File: src/rtl/md_pkg.sv
// Shared constants for the multiply/divide sequencer: R-type funct codes,
// FSM state encoding and the iteration count.
package md_pkg;

    localparam logic [5:0] FN_MFHI  = 6'b010000;
    localparam logic [5:0] FN_MTHI  = 6'b010001;
    localparam logic [5:0] FN_MFLO  = 6'b010010;
    localparam logic [5:0] FN_MTLO  = 6'b010011;
    localparam logic [5:0] FN_MULT  = 6'b011000;
    localparam logic [5:0] FN_MULTU = 6'b011001;
    localparam logic [5:0] FN_DIV   = 6'b011010;
    localparam logic [5:0] FN_DIVU  = 6'b011011;

    localparam logic [1:0] ST_IDLE = 2'd0;
    localparam logic [1:0] ST_ITER = 2'd1;
    localparam logic [1:0] ST_FIX  = 2'd2;

    localparam int unsigned MD_ITERS = 32;

    function automatic logic is_md_op(input logic [5:0] fn);
        return (fn == FN_MULT) || (fn == FN_MULTU) || (fn == FN_DIV) || (fn == FN_DIVU);
    endfunction

endpackage

File: src/rtl/md_step.sv
// One combinational iteration of the multiply/divide datapath around a single
// 33-bit adder: LSB-first shift-add multiply or restoring divide.
module md_step #(
    parameter int unsigned XLEN = 32
) (
    input  logic            is_div,
    input  logic [XLEN-1:0] acc,
    input  logic [XLEN-1:0] mq,
    input  logic [XLEN-1:0] opnd,
    output logic [XLEN-1:0] acc_next,
    output logic [XLEN-1:0] mq_next
);

    logic [XLEN:0] add_a;
    logic [XLEN:0] add_b;
    logic [XLEN:0] sum;
    logic          cin;
    logic          borrow;

    always_comb begin
        if (is_div) begin
            // Trial subtract of the divisor from {remainder, next dividend bit}.
            add_a = {acc, mq[XLEN-1]};
            add_b = ~{1'b0, opnd};
            cin   = 1'b1;
        end else begin
            add_a = {1'b0, acc};
            add_b = mq[0] ? {1'b0, opnd} : '0;
            cin   = 1'b0;
        end
        sum = add_a + add_b + {{XLEN{1'b0}}, cin};
        // Remainder stays below the divisor, so the top sum bit is the borrow.
        borrow = sum[XLEN];
        if (is_div) begin
            acc_next = borrow ? add_a[XLEN-1:0] : sum[XLEN-1:0];
            mq_next  = {mq[XLEN-2:0], ~borrow};
        end else begin
            acc_next = sum[XLEN:1];
            mq_next  = {sum[0], mq[XLEN-1:1]};
        end
    end

endmodule

File: src/rtl/md_seq.sv
// Multi-cycle MULT/MULTU/DIV/DIVU sequencer owning HI/LO, plus MTHI/MTLO writes.
// Define MD_EARLY_OUT_EN to skip iterations for zero multiplies and divide-by-zero.
module md_seq import md_pkg::*; #(
    parameter int unsigned XLEN  = 32,
    parameter int unsigned CNT_W = 5
) (
    input  logic            clk,
    input  logic            rst_n,
    input  logic            start,
    input  logic [5:0]      op,
    input  logic [XLEN-1:0] A,
    input  logic [XLEN-1:0] B,
    input  logic            flush,
    output logic            busy,
    output logic            done,
    output logic [XLEN-1:0] hi,
    output logic [XLEN-1:0] lo
);

    logic [1:0]      state_q, state_d;
    logic [CNT_W-1:0] cnt_q, cnt_d;
    logic [XLEN-1:0] acc_q, acc_d;
    logic [XLEN-1:0] mq_q, mq_d;
    logic [XLEN-1:0] opnd_q, opnd_d;
    logic            div_q, div_d;
    logic            neg_a_q, neg_a_d;
    logic            neg_res_q, neg_res_d;
    logic            dz_q, dz_d;
    logic [XLEN-1:0] hi_q, hi_d;
    logic [XLEN-1:0] lo_q, lo_d;
    logic            done_q, done_d;

    logic            op_signed;
    logic            op_div;
    logic [XLEN-1:0] abs_a;
    logic [XLEN-1:0] abs_b;
    logic [XLEN-1:0] step_acc;
    logic [XLEN-1:0] step_mq;
    logic [2*XLEN-1:0] prod;
    logic [XLEN-1:0] quo_fix;
    logic [XLEN-1:0] rem_fix;

    assign op_signed = ~op[0];
    assign op_div    = op[1];
    assign abs_a     = (op_signed && A[XLEN-1]) ? -A : A;
    assign abs_b     = (op_signed && B[XLEN-1]) ? -B : B;

    md_step #(
        .XLEN (XLEN)
    ) u_step (
        .is_div   (div_q),
        .acc      (acc_q),
        .mq       (mq_q),
        .opnd     (opnd_q),
        .acc_next (step_acc),
        .mq_next  (step_mq)
    );

    assign prod    = neg_res_q ? -{acc_q, mq_q} : {acc_q, mq_q};
    assign quo_fix = neg_res_q ? -mq_q : mq_q;
    // Remainder (and the divide-by-zero passthrough of A) carries the dividend's sign.
    assign rem_fix = neg_a_q ? -acc_q : acc_q;

    always_comb begin
        state_d   = state_q;
        cnt_d     = cnt_q;
        acc_d     = acc_q;
        mq_d      = mq_q;
        opnd_d    = opnd_q;
        div_d     = div_q;
        neg_a_d   = neg_a_q;
        neg_res_d = neg_res_q;
        dz_d      = dz_q;
        hi_d      = hi_q;
        lo_d      = lo_q;
        done_d    = 1'b0;

        case (state_q)
            ST_IDLE: begin
                if (start && !flush) begin
                    if (is_md_op(op)) begin
                        state_d   = ST_ITER;
                        cnt_d     = '0;
                        acc_d     = '0;
                        div_d     = op_div;
                        neg_a_d   = op_signed & A[XLEN-1];
                        neg_res_d = op_signed & (A[XLEN-1] ^ B[XLEN-1]);
                        dz_d      = (B == '0);
                        mq_d      = op_div ? abs_a : abs_b;
                        opnd_d    = op_div ? abs_b : abs_a;
`ifdef MD_EARLY_OUT_EN
                        if (op_div ? (B == '0) : (A == '0 || B == '0)) begin
                            state_d = ST_FIX;
                            mq_d    = '0;
                            acc_d   = op_div ? abs_a : '0;
                        end
`endif
                    end else if (op == FN_MTHI) begin
                        hi_d = A;
                    end else if (op == FN_MTLO) begin
                        lo_d = A;
                    end
                end
            end
            ST_ITER: begin
                if (flush) begin
                    state_d = ST_IDLE;
                end else begin
                    acc_d = step_acc;
                    mq_d  = step_mq;
                    cnt_d = cnt_q + 1'b1;
                    if (cnt_q == CNT_W'(MD_ITERS - 1)) begin
                        state_d = ST_FIX;
                    end
                end
            end
            ST_FIX: begin
                state_d = ST_IDLE;
                if (!flush) begin
                    done_d = 1'b1;
                    if (div_q && dz_q) begin
                        lo_d = '1;
                        hi_d = rem_fix;
                    end else if (div_q) begin
                        lo_d = quo_fix;
                        hi_d = rem_fix;
                    end else begin
                        {hi_d, lo_d} = prod;
                    end
                end
            end
            default: state_d = ST_IDLE;
        endcase
    end

    always_ff @(posedge clk or negedge rst_n) begin
        if (!rst_n) begin
            state_q   <= ST_IDLE;
            cnt_q     <= '0;
            acc_q     <= '0;
            mq_q      <= '0;
            opnd_q    <= '0;
            div_q     <= 1'b0;
            neg_a_q   <= 1'b0;
            neg_res_q <= 1'b0;
            dz_q      <= 1'b0;
            hi_q      <= '0;
            lo_q      <= '0;
            done_q    <= 1'b0;
        end else begin
            state_q   <= state_d;
            cnt_q     <= cnt_d;
            acc_q     <= acc_d;
            mq_q      <= mq_d;
            opnd_q    <= opnd_d;
            div_q     <= div_d;
            neg_a_q   <= neg_a_d;
            neg_res_q <= neg_res_d;
            dz_q      <= dz_d;
            hi_q      <= hi_d;
            lo_q      <= lo_d;
            done_q    <= done_d;
        end
    end

    assign busy = (state_q != ST_IDLE);
    assign done = done_q;
    assign hi   = hi_q;
    assign lo   = lo_q;

endmodule

File: config.mk
export PLATFORM = asap7
export DESIGN_NAME = md_seq
export DESIGN_NICKNAME = d
export VERILOG_FILES = /design/src/rtl/md_pkg.sv /design/src/rtl/md_step.sv /design/src/rtl/md_seq.sv
export SDC_FILE = /design/constraint.sdc
export NUM_CORES = 1
export LEC_CHECK = 0
export BUFFER_PORTS_ARGS = -buffer_cell BUFx2_ASAP7_75t_R
export CAP_MARGIN = 20
export CORE_ASPECT_RATIO = 0.75
export CORE_MARGIN = 1
export CORE_UTILIZATION = 33
export CORNER = WC
export DETAILED_ROUTE_END_ITERATION = 12
export GPL_ROUTABILITY_DRIVEN = 0
export HOLD_SLACK_MARGIN = 5.0
export SLEW_MARGIN = 40
export SYNTH_ARGS = -nofsm -noshare
export SYNTH_HDL_FRONTEND = slang
export SYNTH_SLANG_ARGS = --single-unit
File: constraint.sdc
# times in ps, capacitances in fF
create_clock -name clk -period 3510 [get_ports clk]
set_clock_uncertainty 20 [all_clocks]
set_input_delay 702 -clock clk [delete_from_list [all_inputs] [get_ports clk]]
set_output_delay 702 -clock clk [all_outputs]
set_load 2 [all_outputs]
==> results.md, run 1 <==
* Outcome: complete, no violations
* Worst Path Required at 3568 ps
* Fin. max-slew vios at 0
* Via count at between 20,000 and 25,000
* Async SR Flop Fraction at 1.00
* Vias per inst at 8.53
* Register area share after synthesis at 0.251
* Final WL at 8.05 mm
* Rows at 89
* Clk sinks at ~170
* Pin count of the biggest net entering global routing at 75
* Post-layout nets at roughly 2,500
* #FFs+latches synth at ~170
* Clock root cell: BUFx8
* Tot GR Track Use at 0.103
* Crit-path max FO at 8
* Worst hold path class: flop to flop
* Leading area contributor after synthesis: DFFASRHQNx1
* Fin worst setup slack at 2085 ps
* Layout cell share with drive strength beyond 1 at 0.390
* Post_cts resized at 0
* Worst IR Drop VDD at ~0.51 mV
* Mapped Area at approximately 260 sq um
* Diode count at 0
* WL/cell at 3.08 microns
* Num CTS Buffers at 17
* Top post-synthesis cells by area: DFFASRHQNx1 25%, XNOR2x2 8.8%, AO21x1 8.6%
* Final setup viols at 0
* Synth-to-layout area growth at 11.3%
* Part of the cycle the worst path needs at 0.406
* Min Tclk post-route at ~1400 ps
* Pwr per Cell Area at 1130 nW/um^2
* Max-slew headroom at 0.410
* Fmax at approximately 700 MHz
* Worst EP arrival at between 1000 and 1500 ps
* Slew @ Worst Pin at around 190 ps
* Final ANT Viol Nets at 0
* Pre-CTS WS at slightly below 2000 ps
* CP startpoint kind: primary input
* Boundary Pins at between 100 and 150
* H-tree depth at 4
* Critical path class: primary input to flop
* RSZ-0062 raised after global routing: false
* Core region area at 777 sq um
* Clock latency on the worst-skew pair at between 100 and 150 ps
* Chip width at 34.4 microns
* Overflow after GRT at 0
* Clock-pin slew on the worst setup and hold paths at approximately 22 ps
* Placed cell count at about 2,600
* DR iter-0 viols at between 600 and 700
* Synth warn at 1
* Critical Path End Type: flop
* TritonRoute pass-1 iters at 4
* Die area at around 910 sq um
* Number of global-route vias before repair at around 19,000
* CTS tree: done
* Initial cell density of the core at 0.335
* DR DRC count at 0
* Dominant synthesized flop cell: DFFASRHQNx1
* First-pass GRT wire length at ~12 mm
* Max cap viols at 0
* Clock Path Buffers at 2
* Syn avg cell area at around 0.12 sq um
* Final Non-Filler Cells at roughly 2,600
* Share of Yosys cell area claimed by the top area cell type at 0.251
* Leakage at 3.20 uW
* Final HPWL DP at slightly above 6 mm
* Most common library cells after synthesis: 255 x AO21x1, 186 x BUFx2, 184 x INVx1, 173 x OA21x2, 172 x DFFASRHQNx1
* Yosys cell types at 39
* CTS Hold Buffers Added at 0
* Die height at around 26 microns
* Most used standard cell by instance count after synthesis: AO21x1
* IO buf count at about 140
* Final Hold Viols at 0
* Setup Buffers After CTS at 0
* Fin Setup TNS at 0 ps
* End-of-flow core utilization at 0.373
* Synth Instances at ~2,200
## area by class of cell
cell class	instances	area (sq um)
clock buffer	20	5.76
clock inverter	12	2.08
fill	3800	488
inverter	184	8.15
multi-input combinational	1620	173
sequential	172	65.2
tap	223	6.50
tie	172	7.52
timing repair buffer	213	21.2
## through the flow
step                      hold WS [ps]  total power, uW  instance area [sq um]
final                             64.9              328                    290
after CTS                         66.2              324                    284
after global routing              69.3              338                    290
after detailed placement          65.7              272                    276
after floorplan                   60.7              243                    268
after global placement            65.4              268                    273
## kinds of logic after synthesis
logic type                 after synthesis  synth area share
xor gates and xnor gates               183             0.113
adders and majority gates               16           0.00863
and+or+nand+nor                        683             0.238
DFF                                    172             0.251
other                                    1          0.000168
AOI/OAI and AO/OA                      738             0.306
buffers and inverters                  371            0.0834
## worst paths after layout
| check | slack (ps) | to | startpoint | cells past startpoint |
|---|---|---|---|---|
| worst max-delay path | 2085 | mq_q[31]$_DFFE_PN0P_ | A[0] | 12 |
| worst min-delay path | 65 | hi[3]$_DFFE_PN0P_ | hi[3]$_DFFE_PN0P_ | 1 |
| worst max register to register | 2256 | acc_q[7]$_DFFE_PN0P_ | div_q$_DFFE_PN0P_ | 17 |
| worst min register to register | 65 | hi[3]$_DFFE_PN0P_ | hi[3]$_DFFE_PN0P_ | 1 |
| max in group asynchronous | 2632 | acc_q[7]$_DFFE_PN0P_ | rst_n | 5 |
| min in group asynchronous | 552 | hi[8]$_DFFE_PN0P_ | rst_n | 1 |
## power by group
part / switching [uW] / leakage [uW] / total (uW) / internal [uW]
Sequential: 23.3 / 0.406 / 80.5 / 56.8
Combinational: 90.2 / 2.65 / 196 / 103
Clock: 22.3 / 0.146 / 51.7 / 29.2
Total: 136 / 3.20 / 328 / 189
## registers in the layout (all words and copies together) (netlist names)
register   cells
opnd_q        32
lo            32
acc_q         32
dz_q           1
mq_q          32
neg_res_q      1
done           1
hi            32
div_q          1
state_q        2
neg_a_q        1
cnt_q          5
## metal layers
metal / vias up / global-route usage / part of all wire / routed length, microns
M1: 7803 / - / - / -
M2: 12539 / 0.265 / 0.39 / 3160
M3: 1835 / 0.183 / 0.44 / 3520
M4: 138 / 0.0469 / 0.16 / 1260
M5: 2 / 0.0134 / 0.013 / 108
M6: 0 / 0 / 0 / 0
M7: - / 0 / 0 / 0
## worst max-delay path, cell delays in order
cell and delay, ps:
BUFx2 39, OR5x1 92, OR4x1 96, OR5x1 109, OR4x1 90, OR3x1 70, OR4x1 77, OR3x1 52
AO21x1 36, AO21x1 36, AO222x2 63, INVx1 16
## placed cells by master, fill, tap and decap left out, types with 7 or more instances in the layout
cell type | Yosys | layout
NOR2x1 | 112 | 112
NOR3x1 | 7 | 7
AND4x1 | 33 | 33
BUFx2 | 186 | 151
XOR2x2 | 41 | 41
BUFx16f | 0 | 25
BUFx3 | 1 | 18
AND3x1 | 74 | 74
OR5x1 | 8 | 8
XNOR2x2 | 142 | 142
INVx1 | 184 | 180
OR3x1 | 120 | 120
AO221x1 | 33 | 33
AND2x2 | 117 | 117
AND5x1 | 11 | 11
DFFASRHQNx1 | 172 | 172
OA211x2 | 111 | 111
MAJx2 | 14 | 14
AO21x1 | 255 | 254
BUFx6f | 0 | 25
TIEHIx1 | 1 | 172
OR4x1 | 24 | 24
OA21x2 | 173 | 173
OA22x2 | 19 | 19
AOI21x1 | 41 | 41
NAND2x1 | 124 | 124
OAI21x1 | 51 | 51
OR2x2 | 50 | 50
AO32x1 | 23 | 23
No activity file was read; power rests on OpenSTA's default activity.
==> run 2, diff against run 1 <==
- clock period: 3510 -> 1250 ps (I/O delays scaled with it)
==> run 2 against run 1 <==
Register-to-register slack got worse by 2100 ps. Non-clock buffer count is 9 higher. Clock-buffer cell count rose by 3. Critical endpoint is now acc_q[14]$_DFFE_PN0P_. Die area is the same. Setup slack worse by 1900 ps. Sequential share of layout area about the same.
==> results.md, run 2 (synthesized netlist as in run 1, its figures left out) <==
* Outcome: complete, no violations (unchanged)
* Worst IR Drop VDD at 1.35 mV (was 0.509 mV)
* Diode count at 0 (unchanged)
* Leakage at 3.22 uW (was 3.20 uW)
* Num CTS Buffers at 17 (unchanged)
* CTS tree: done (unchanged)
* Via count at 22,295 (was 22,317)
* Clock latency on the worst-skew pair at 122 ps (was 123 ps)
* Layout cell share with drive strength beyond 1 at 0.392 (was 0.390)
* DR iter-0 viols at 587 (was 641)
* Pin count of the biggest net entering global routing at 69 (was 75)
* CTS Hold Buffers Added at 0 (unchanged)
* M2 wire length at 3.22 mm (was 3.16 mm)
* Critical Path End Type: flop (unchanged)
* Tot Pwr at 919 uW (was 328 uW)
* Slew @ Worst Pin at 190 ps (was 189 ps)
* Crit-path max FO at 33 (was 8)
* M4 Wirelength at 1.17 mm (was 1.26 mm)
* Synth-to-layout area growth at 11.5% (was 11.3%)
* Reg2reg setup slack at 152 ps (was 2256 ps)
* Post-layout nets at 2,465 (was 2,456)
* Rows at 89 (unchanged)
* Final HPWL DP at 6.16 mm (was 6.22 mm)
* Commonest non-fill, non-tap cell in the layout: AO21x1 (unchanged)
* Fin. max-slew vios at 0 (unchanged)
* Boundary Pins at 140 (unchanged)
* Clk sinks at 172 (unchanged)
* Reg2reg start: mq_q[0]$_DFFE_PN0P_ (was div_q$_DFFE_PN0P_)
* H-tree depth at 4 (unchanged)
* WL/cell at 3.02 microns (was 3.08 microns)
* Overflow after GRT at 0 (unchanged)
* Hold slack at 66.1 ps (was 64.9 ps)
* Most frequent cells in the layout: 254 x AO21x1, 180 x INVx1, 173 x OA21x2 (unchanged)
* Final WL at 7.92 mm (was 8.05 mm)
* TritonRoute pass-1 iters at 4 (unchanged)
* Max cap viols at 0 (unchanged)
* Core region area at 777 sq um (unchanged)
* Vias per inst at 8.49 (was 8.53)
* Die area at 906 sq um (unchanged)
* Tot GR Track Use at 0.101 (was 0.103)
* Number of global-route vias before repair at 18,689 (was 18,701)
* Crit path from: mq_q[0]$_DFFE_PN0P_ (was A[0])
* Worst hold path class: flop to flop (unchanged)
* Die height at 26.3 microns (unchanged)
* IO buf count at 139 (unchanged)
* Fin Setup TNS at 0 ps (unchanged)
* Final Hold Viols at 0 (unchanged)
* Part of the cycle the worst path needs at 0.878
* Final ANT Viol Nets at 0 (unchanged)
* Clock root cell: BUFx8 (unchanged)
* CP startpoint kind: flop (was primary input)
* Critical path class: flop to flop (was primary input to flop)
* Chip width at 34.4 microns (unchanged)
* Initial cell density of the core at 0.335 (unchanged)
* RSZ-0062 raised after global routing: false (unchanged)
* Clock Path Buffers at 2 (unchanged)
* Hold_sp: hi[3]$_DFFE_PN0P_ (unchanged)
* DR DRC count at 0 (unchanged)
* Post_cts resized at 0 (unchanged)
* Setup Buffers After CTS at 0 (unchanged)
* Worst EP arrival at 1157 ps (was 1483 ps)
* Max-slew headroom at 0.408 (was 0.410)
* Clock-pin slew on the worst setup and hold paths at 21 ps (was 22 ps)
* Fmax at 911 MHz
* Final setup viols at 0 (unchanged)
* Min Tclk post-route at around 1100 ps
* Worst Path Required at 1309 ps (was 3568 ps)
* Pwr per Cell Area at 3170 nW/um^2 (was 1130 nW/um^2)
* First-pass GRT wire length at 11.4 mm (was 11.6 mm)
* M3 routed WL at 3.37 mm (was 3.52 mm)
[run 2: layout make-up]
cell class	count	area, sq um
inverters	184	8.15
tie cells	172	7.52
multi-input cells	1620	173
clock buffers	23	6.21
clock inverters	9	1.33
repair buffers	222	21.9
flip-flops and latches	172	65.2
well taps	223	6.50
fillers	3816	487
[run 2: power by group]
part	internal (uW)	total [uW]	switching [uW]
Sequential	159	220	60.5
Clock	85.9	145	59.3
Combinational	291	554	260
[run 2: metrics by stage]
stage	util	instances	instance area [sq um]	worst slack [ps]
2_1_floorplan	-	2335	268	4.34
3_3_place_gp	0.351	2538	273	148
3_5_place_dp	0.356	2564	277	144
4_1_cts	0.366	2596	284	136
5_1_grt	0.373	2625	290	122
6_report	0.373	2625	290	152
[run 2: worst paths after layout]
check | to | cells after the start
setup reg to reg | acc_q[14]$_DFFE_PN0P_ | 16
hold reg to reg | hi[3]$_DFFE_PN0P_ | 1
setup / recovery | acc_q[14]$_DFFE_PN0P_ | 16
min in group asynchronous | mq_q[25]$_DFFE_PN0P_ | 1
hold / removal | hi[3]$_DFFE_PN0P_ | 1
max in group asynchronous | acc_q[12]$_DFFE_PN0P_ | 4
[run 2: per-layer routing]
| metal | track usage | up-vias | share of wire |
|---|---|---|---|
| M7 | 0.000490 | - | 0.00051 |
| M6 | 0 | 2 | 0 |
| M5 | 0.0170 | 2 | 0.019 |
| M4 | 0.0378 | 151 | 0.15 |
| M3 | 0.173 | 1894 | 0.43 |
| M2 | 0.270 | 12425 | 0.41 |
| M1 | - | 7821 | - |
[run 2: critical path, cell delays in order, from the launching register on]
cell and delay [ps]:
DFFASRHQNx1 109, BUFx3 55, BUFx12 49, BUFx12 48, BUFx3 90, OR3x1 52, AND3x1 37, AO21x1 43
NAND2x1 38, OR5x1 87, OR3x1 47, OA211x2 58, XNOR2x2 118, BUFx2 80, NAND2x1 18, OA211x2 54
OAI22x1 21
==> run 3, diff against run 2 <==
- ABC_AREA: not set -> 1
- GPL_TIMING_DRIVEN: not set -> 0
==> run 3 against run 2 <==
Maximum frequency down 7.3%. Highest routed layer is now M5. Setup slack worse by 87 ps. Total power up 21%. Area after synthesis up 12%. Cell area up 12%. Wire length up 24%. Largest power group unchanged.
==> results.md, run 3 <==
* Setup Buffers After CTS at 0 (unchanged)
* Crit path cell chain: BUFx12f > INVx4 > BUFx6f > BUFx2 > BUFx2 > BUFx2 > BUFx2 > AO21x1 > FAx1 > INVx1 > FAx1 > INVx1 > NAND3x1 > OAI21x1 > NAND2x1 > AOI21x1 > OAI21x1 > NAND3x1 > NAND2x2 > NAND2x1 > NOR2x1 > OAI21x1 (was BUFx3 > BUFx12 > BUFx12 > BUFx3 > OR3x1 > AND3x1 > AO21x1 > NAND2x1 > OR5x1 > OR3x1 > OA211x2 > XNOR2x2 > BUFx2 > NAND2x1 > OA211x2 > OAI22x1)
* Clk sinks at 172 (unchanged)
* CTS tree: done (unchanged)
* CTS Hold Buffers Added at 0 (unchanged)
* Sequential power share at 0.191 (was 0.240)
* Initial cell density of the core at 0.335 (about the same)
* Die height at 27.7 microns (was 26.3 microns)
* Worst EP arrival at 1248 ps (was 1157 ps)
* Share of Yosys cell area claimed by the top area cell type at 0.224 (was 0.251)
* RSZ-0062 raised after global routing: false (unchanged)
* Clk pwr share at 0.135 (was 0.158)
* GR Util M2 at 0.319 (was 0.270)
* M3 Use GR at 0.181 (was 0.173)
* WL/cell at 3.18 microns (was 3.02 microns)
* Pwr per Cell Area at 3420 nW/um^2 (was 3170 nW/um^2)
* End-of-flow core utilization at 0.374 (was 0.373)
* First-pass GRT wire length at 13.7 mm (was 11.4 mm)
* Most common library cells after synthesis: 338 x INVx1, 271 x NAND2x1, 247 x NOR2x1, 211 x OAI21x1 (was 255 x AO21x1, 186 x BUFx2, 184 x INVx1, 173 x OA21x2, 172 x DFFASRHQNx1)
* Multi-input logic area at 199 sq um (was 173 sq um)
* Synth warn at 1 (unchanged)
* Leading area contributor after synthesis: DFFASRHQNx1 (unchanged)
* Comb power frac at 0.674 (was 0.602)
* Layout cell share with drive strength beyond 1 at 0.274 (was 0.392)
* Number of global-route vias before repair at 20,133 (was 18,689)
* Max-slew headroom at 0.445 (was 0.408)
* DR iter-0 viols at 466 (was 587)
* Async SR Flop Fraction at 1.00 (unchanged)
* Worst hold path class: flop to flop (unchanged)
* Outcome: complete, no violations (unchanged)
* Layout fillers at 4,549 (was 3,816)
* H-tree depth at 4 (unchanged)
* Final Non-Filler Cells at 3,095 (was 2,625)
* Chip width at 36.3 microns (was 34.4 microns)
* Rows at 94 (was 89)
* Synth-to-layout area growth at 11.7% (was 11.5%)
* Fmax at 844 MHz (was 911 MHz)
* Final setup viols at 0 (unchanged)
* Commonest non-fill, non-tap cell in the layout: INVx1 (was AO21x1)
* CP bufs+invs at 9 (was 5)
* Vias per inst at 7.98 (was 8.49)
* Final WL at 9.85 mm (was 7.92 mm)
* Yosys cell types at 41 (was 39)
* TritonRoute pass-1 iters at 4 (unchanged)
* Min Tclk post-route at 1185 ps (was 1098 ps)
* Syn avg cell area at 0.115 sq um (was 0.120 sq um)
* GR Util M4 at 0.0633 (was 0.0378)
* Worst IR Drop VDD at 1.67 mV (was 1.35 mV)
* Via count at 24,695 (was 22,295)
* Simple-Gate Fraction of Synth Area at 0.285 (was 0.238)
* Fin Setup TNS at 0 ps (unchanged)
* Fin. max-slew vios at 0 (unchanged)
* Post_cts resized at 0 (unchanged)
* Xor and xnor area share after synthesis at 0.0778 (was 0.113)
* Dominant synthesized flop cell: DFFASRHQNx1 (unchanged)
* Max cap viols at 0 (unchanged)
* Final Hold Viols at 0 (unchanged)
* Tot Pwr at 1110 uW (was 919 uW)
* Reg2reg start: div_q$_DFFE_PN0P_ (was mq_q[0]$_DFFE_PN0P_)
* Clock Path Buffers at 2 (unchanged)
* Crit path from: div_q$_DFFE_PN0P_ (was mq_q[0]$_DFFE_PN0P_)
* #FFs+latches synth at 172 (unchanged)
* NetSw at 556 uW (was 380 uW)
* Register area share after synthesis at 0.224 (was 0.251)
* Clock-pin slew on the worst setup and hold paths at 23 ps (was 21 ps)
* Placed cell count at 3,063 (was 2,564)
* Part of the cycle the worst path needs at 0.948 (was 0.878)
* Final HPWL DP at 8.31 mm (was 6.16 mm)
* Mapped Area at 291 sq um (was 260 sq um)
* Synth Instances at 2,517 (was 2,164)
* Compound-Gate Fraction of Synth Area at 0.321 (was 0.306)
* Core region area at 869 sq um (was 777 sq um)
* CP startpoint kind: flop (unchanged)
* Largest family of logic cells by synthesized area: compound AO/OA/AOI/OAI gates (unchanged)
* FF/Latch Area at 65.2 sq um (unchanged)
* Pin count of the biggest net entering global routing at 47 (was 69)
* Slew @ Worst Pin at 178 ps (was 190 ps)
* Diode count at 0 (unchanged)
* Most used standard cell by instance count after synthesis: INVx1 (was AO21x1)
* Die area at 1000 sq um (was 906 sq um)
* Sw frac at 0.501 (was 0.413)
* Internal at 551 uW (was 536 uW)
* Critical Path End Type: flop (unchanged)
* Clock latency on the worst-skew pair at 124 ps (was 122 ps)
* Final ANT Viol Nets at 0 (unchanged)
* Clock root cell: BUFx8 (unchanged)
* Overflow after GRT at 0 (unchanged)
* Num CTS Buffers at 17 (unchanged)
* Gr busiest metal: M2 (unchanged)
* Hold_sp: lo[16]$_DFFE_PN0P_ (was hi[3]$_DFFE_PN0P_)
* DR DRC count at 0 (unchanged)
* Adder-cell share of the synthesized area at 0.00140 (was 0.00863)
* Crit-path max FO at 10 (was 33)
* IO buf count at 135 (was 139)
* Most frequent cells in the layout: 338 x INVx1, 271 x NAND2x1, 247 x NOR2x1 (was 254 x AO21x1, 180 x INVx1, 173 x OA21x2)
* Post-layout nets at 2,922 (was 2,465)
* Boundary Pins at 140 (unchanged)
* Tot GR Track Use at 0.116 (was 0.101)
* Critical path's most frequent cell: BUFx2
* Max stage delay cell, worst path: DFFASRHQNx1 (was XNOR2x2)
* Crit path max-delay family: buffers and inverters (unchanged)
* Top post-synthesis cells by area: DFFASRHQNx1 22%, OAI21x1 8.5%, NAND2x1 8.2% (was DFFASRHQNx1 25%, XNOR2x2 8.8%, AO21x1 8.6%)
* Worst Path Required at 1313 ps (was 1309 ps)
* Leakage at 3.40 uW (was 3.22 uW)
* CP max stage delay at 103 ps (was 118 ps)
* Critical path class: flop to flop (unchanged)
-- run 3: worst reg2reg max path, stage by stage (launching register included) --
cell         delay (ps)
DFFASRHQNx1         103
BUFx12f              43
INVx4                33
BUFx6f               55
BUFx2                69
BUFx2                71
BUFx2                76
BUFx2                92
AO21x1               53
FAx1                 32
INVx1                48
FAx1                 37
INVx1                46
NAND3x1              26
OAI21x1              36
NAND2x1              22
AOI21x1              33
OAI21x1              36
NAND3x1              37
NAND2x2              33
NAND2x1              72
NOR2x1               50
OAI21x1              26
-- run 3: cell families after synthesis --
logic type / Yosys count
compound gates: 846
xor+xnor: 141
fa+ha+maj: 2
buf+inv: 474
flops: 172
other cells: 1
simple gates: 881
-- run 3: power by group through the flow --
stage	Clock (uW)	Sequential, uW	Combinational (uW)
after global routing	155	214	778
after global placement	0	213	735
after detailed placement	0	213	739
after CTS	150	210	741
final	150	212	748
after floorplan	0	200	618
-- run 3: worst paths after layout --
check | end | slack, ps | cells past startpoint
max | acc_q[28]$_DFFE_PN0P_ | 65 | 22
min | lo[16]$_DFFE_PN0P_ | 63 | 1
max reg2reg | acc_q[28]$_DFFE_PN0P_ | 65 | 22
min reg2reg | lo[16]$_DFFE_PN0P_ | 63 | 1
max in group asynchronous | lo[6]$_DFFE_PN0P_ | 940 | 3
min in group asynchronous | opnd_q[31]$_DFFE_PN0P_ | 112 | 1
-- run 3: metal layers --
layer / up-vias / routed length (microns) / part of all wire
M4: 127 / 1800 / 0.18
M5: 0 / 104 / 0.011
M3: 2101 / 3780 / 0.38
M1: 8745 / - / -
M7: - / 0 / 0
M6: 0 / 0 / 0
M2: 13722 / 4170 / 0.42
-- run 3: stage by stage --
stage / worst slack [ps] / hold WS (ps) / instance area [sq um]
global route: 24.4 / 67.0 / 325
floorplan: 241 / 60.2 / 298
global placement: 87.6 / 64.4 / 315
CTS: 80.4 / 64.4 / 325
detailed placement: 86.1 / 64.3 / 317
finish: 65.2 / 63.4 / 325
-- run 3: final cells by class --
class,instances,share of cell area
Inverter,343,0.0465
Tap cell,236,0.0212
Buffer,131,0.0339
Timing Repair Buffer,139,0.0356
Sequential cell,172,0.201
Tie cell,172,0.0232
Clock inverter,10,0.00602
Clock buffer,22,0.0190
Multi-Input combinational cell,1870,0.614
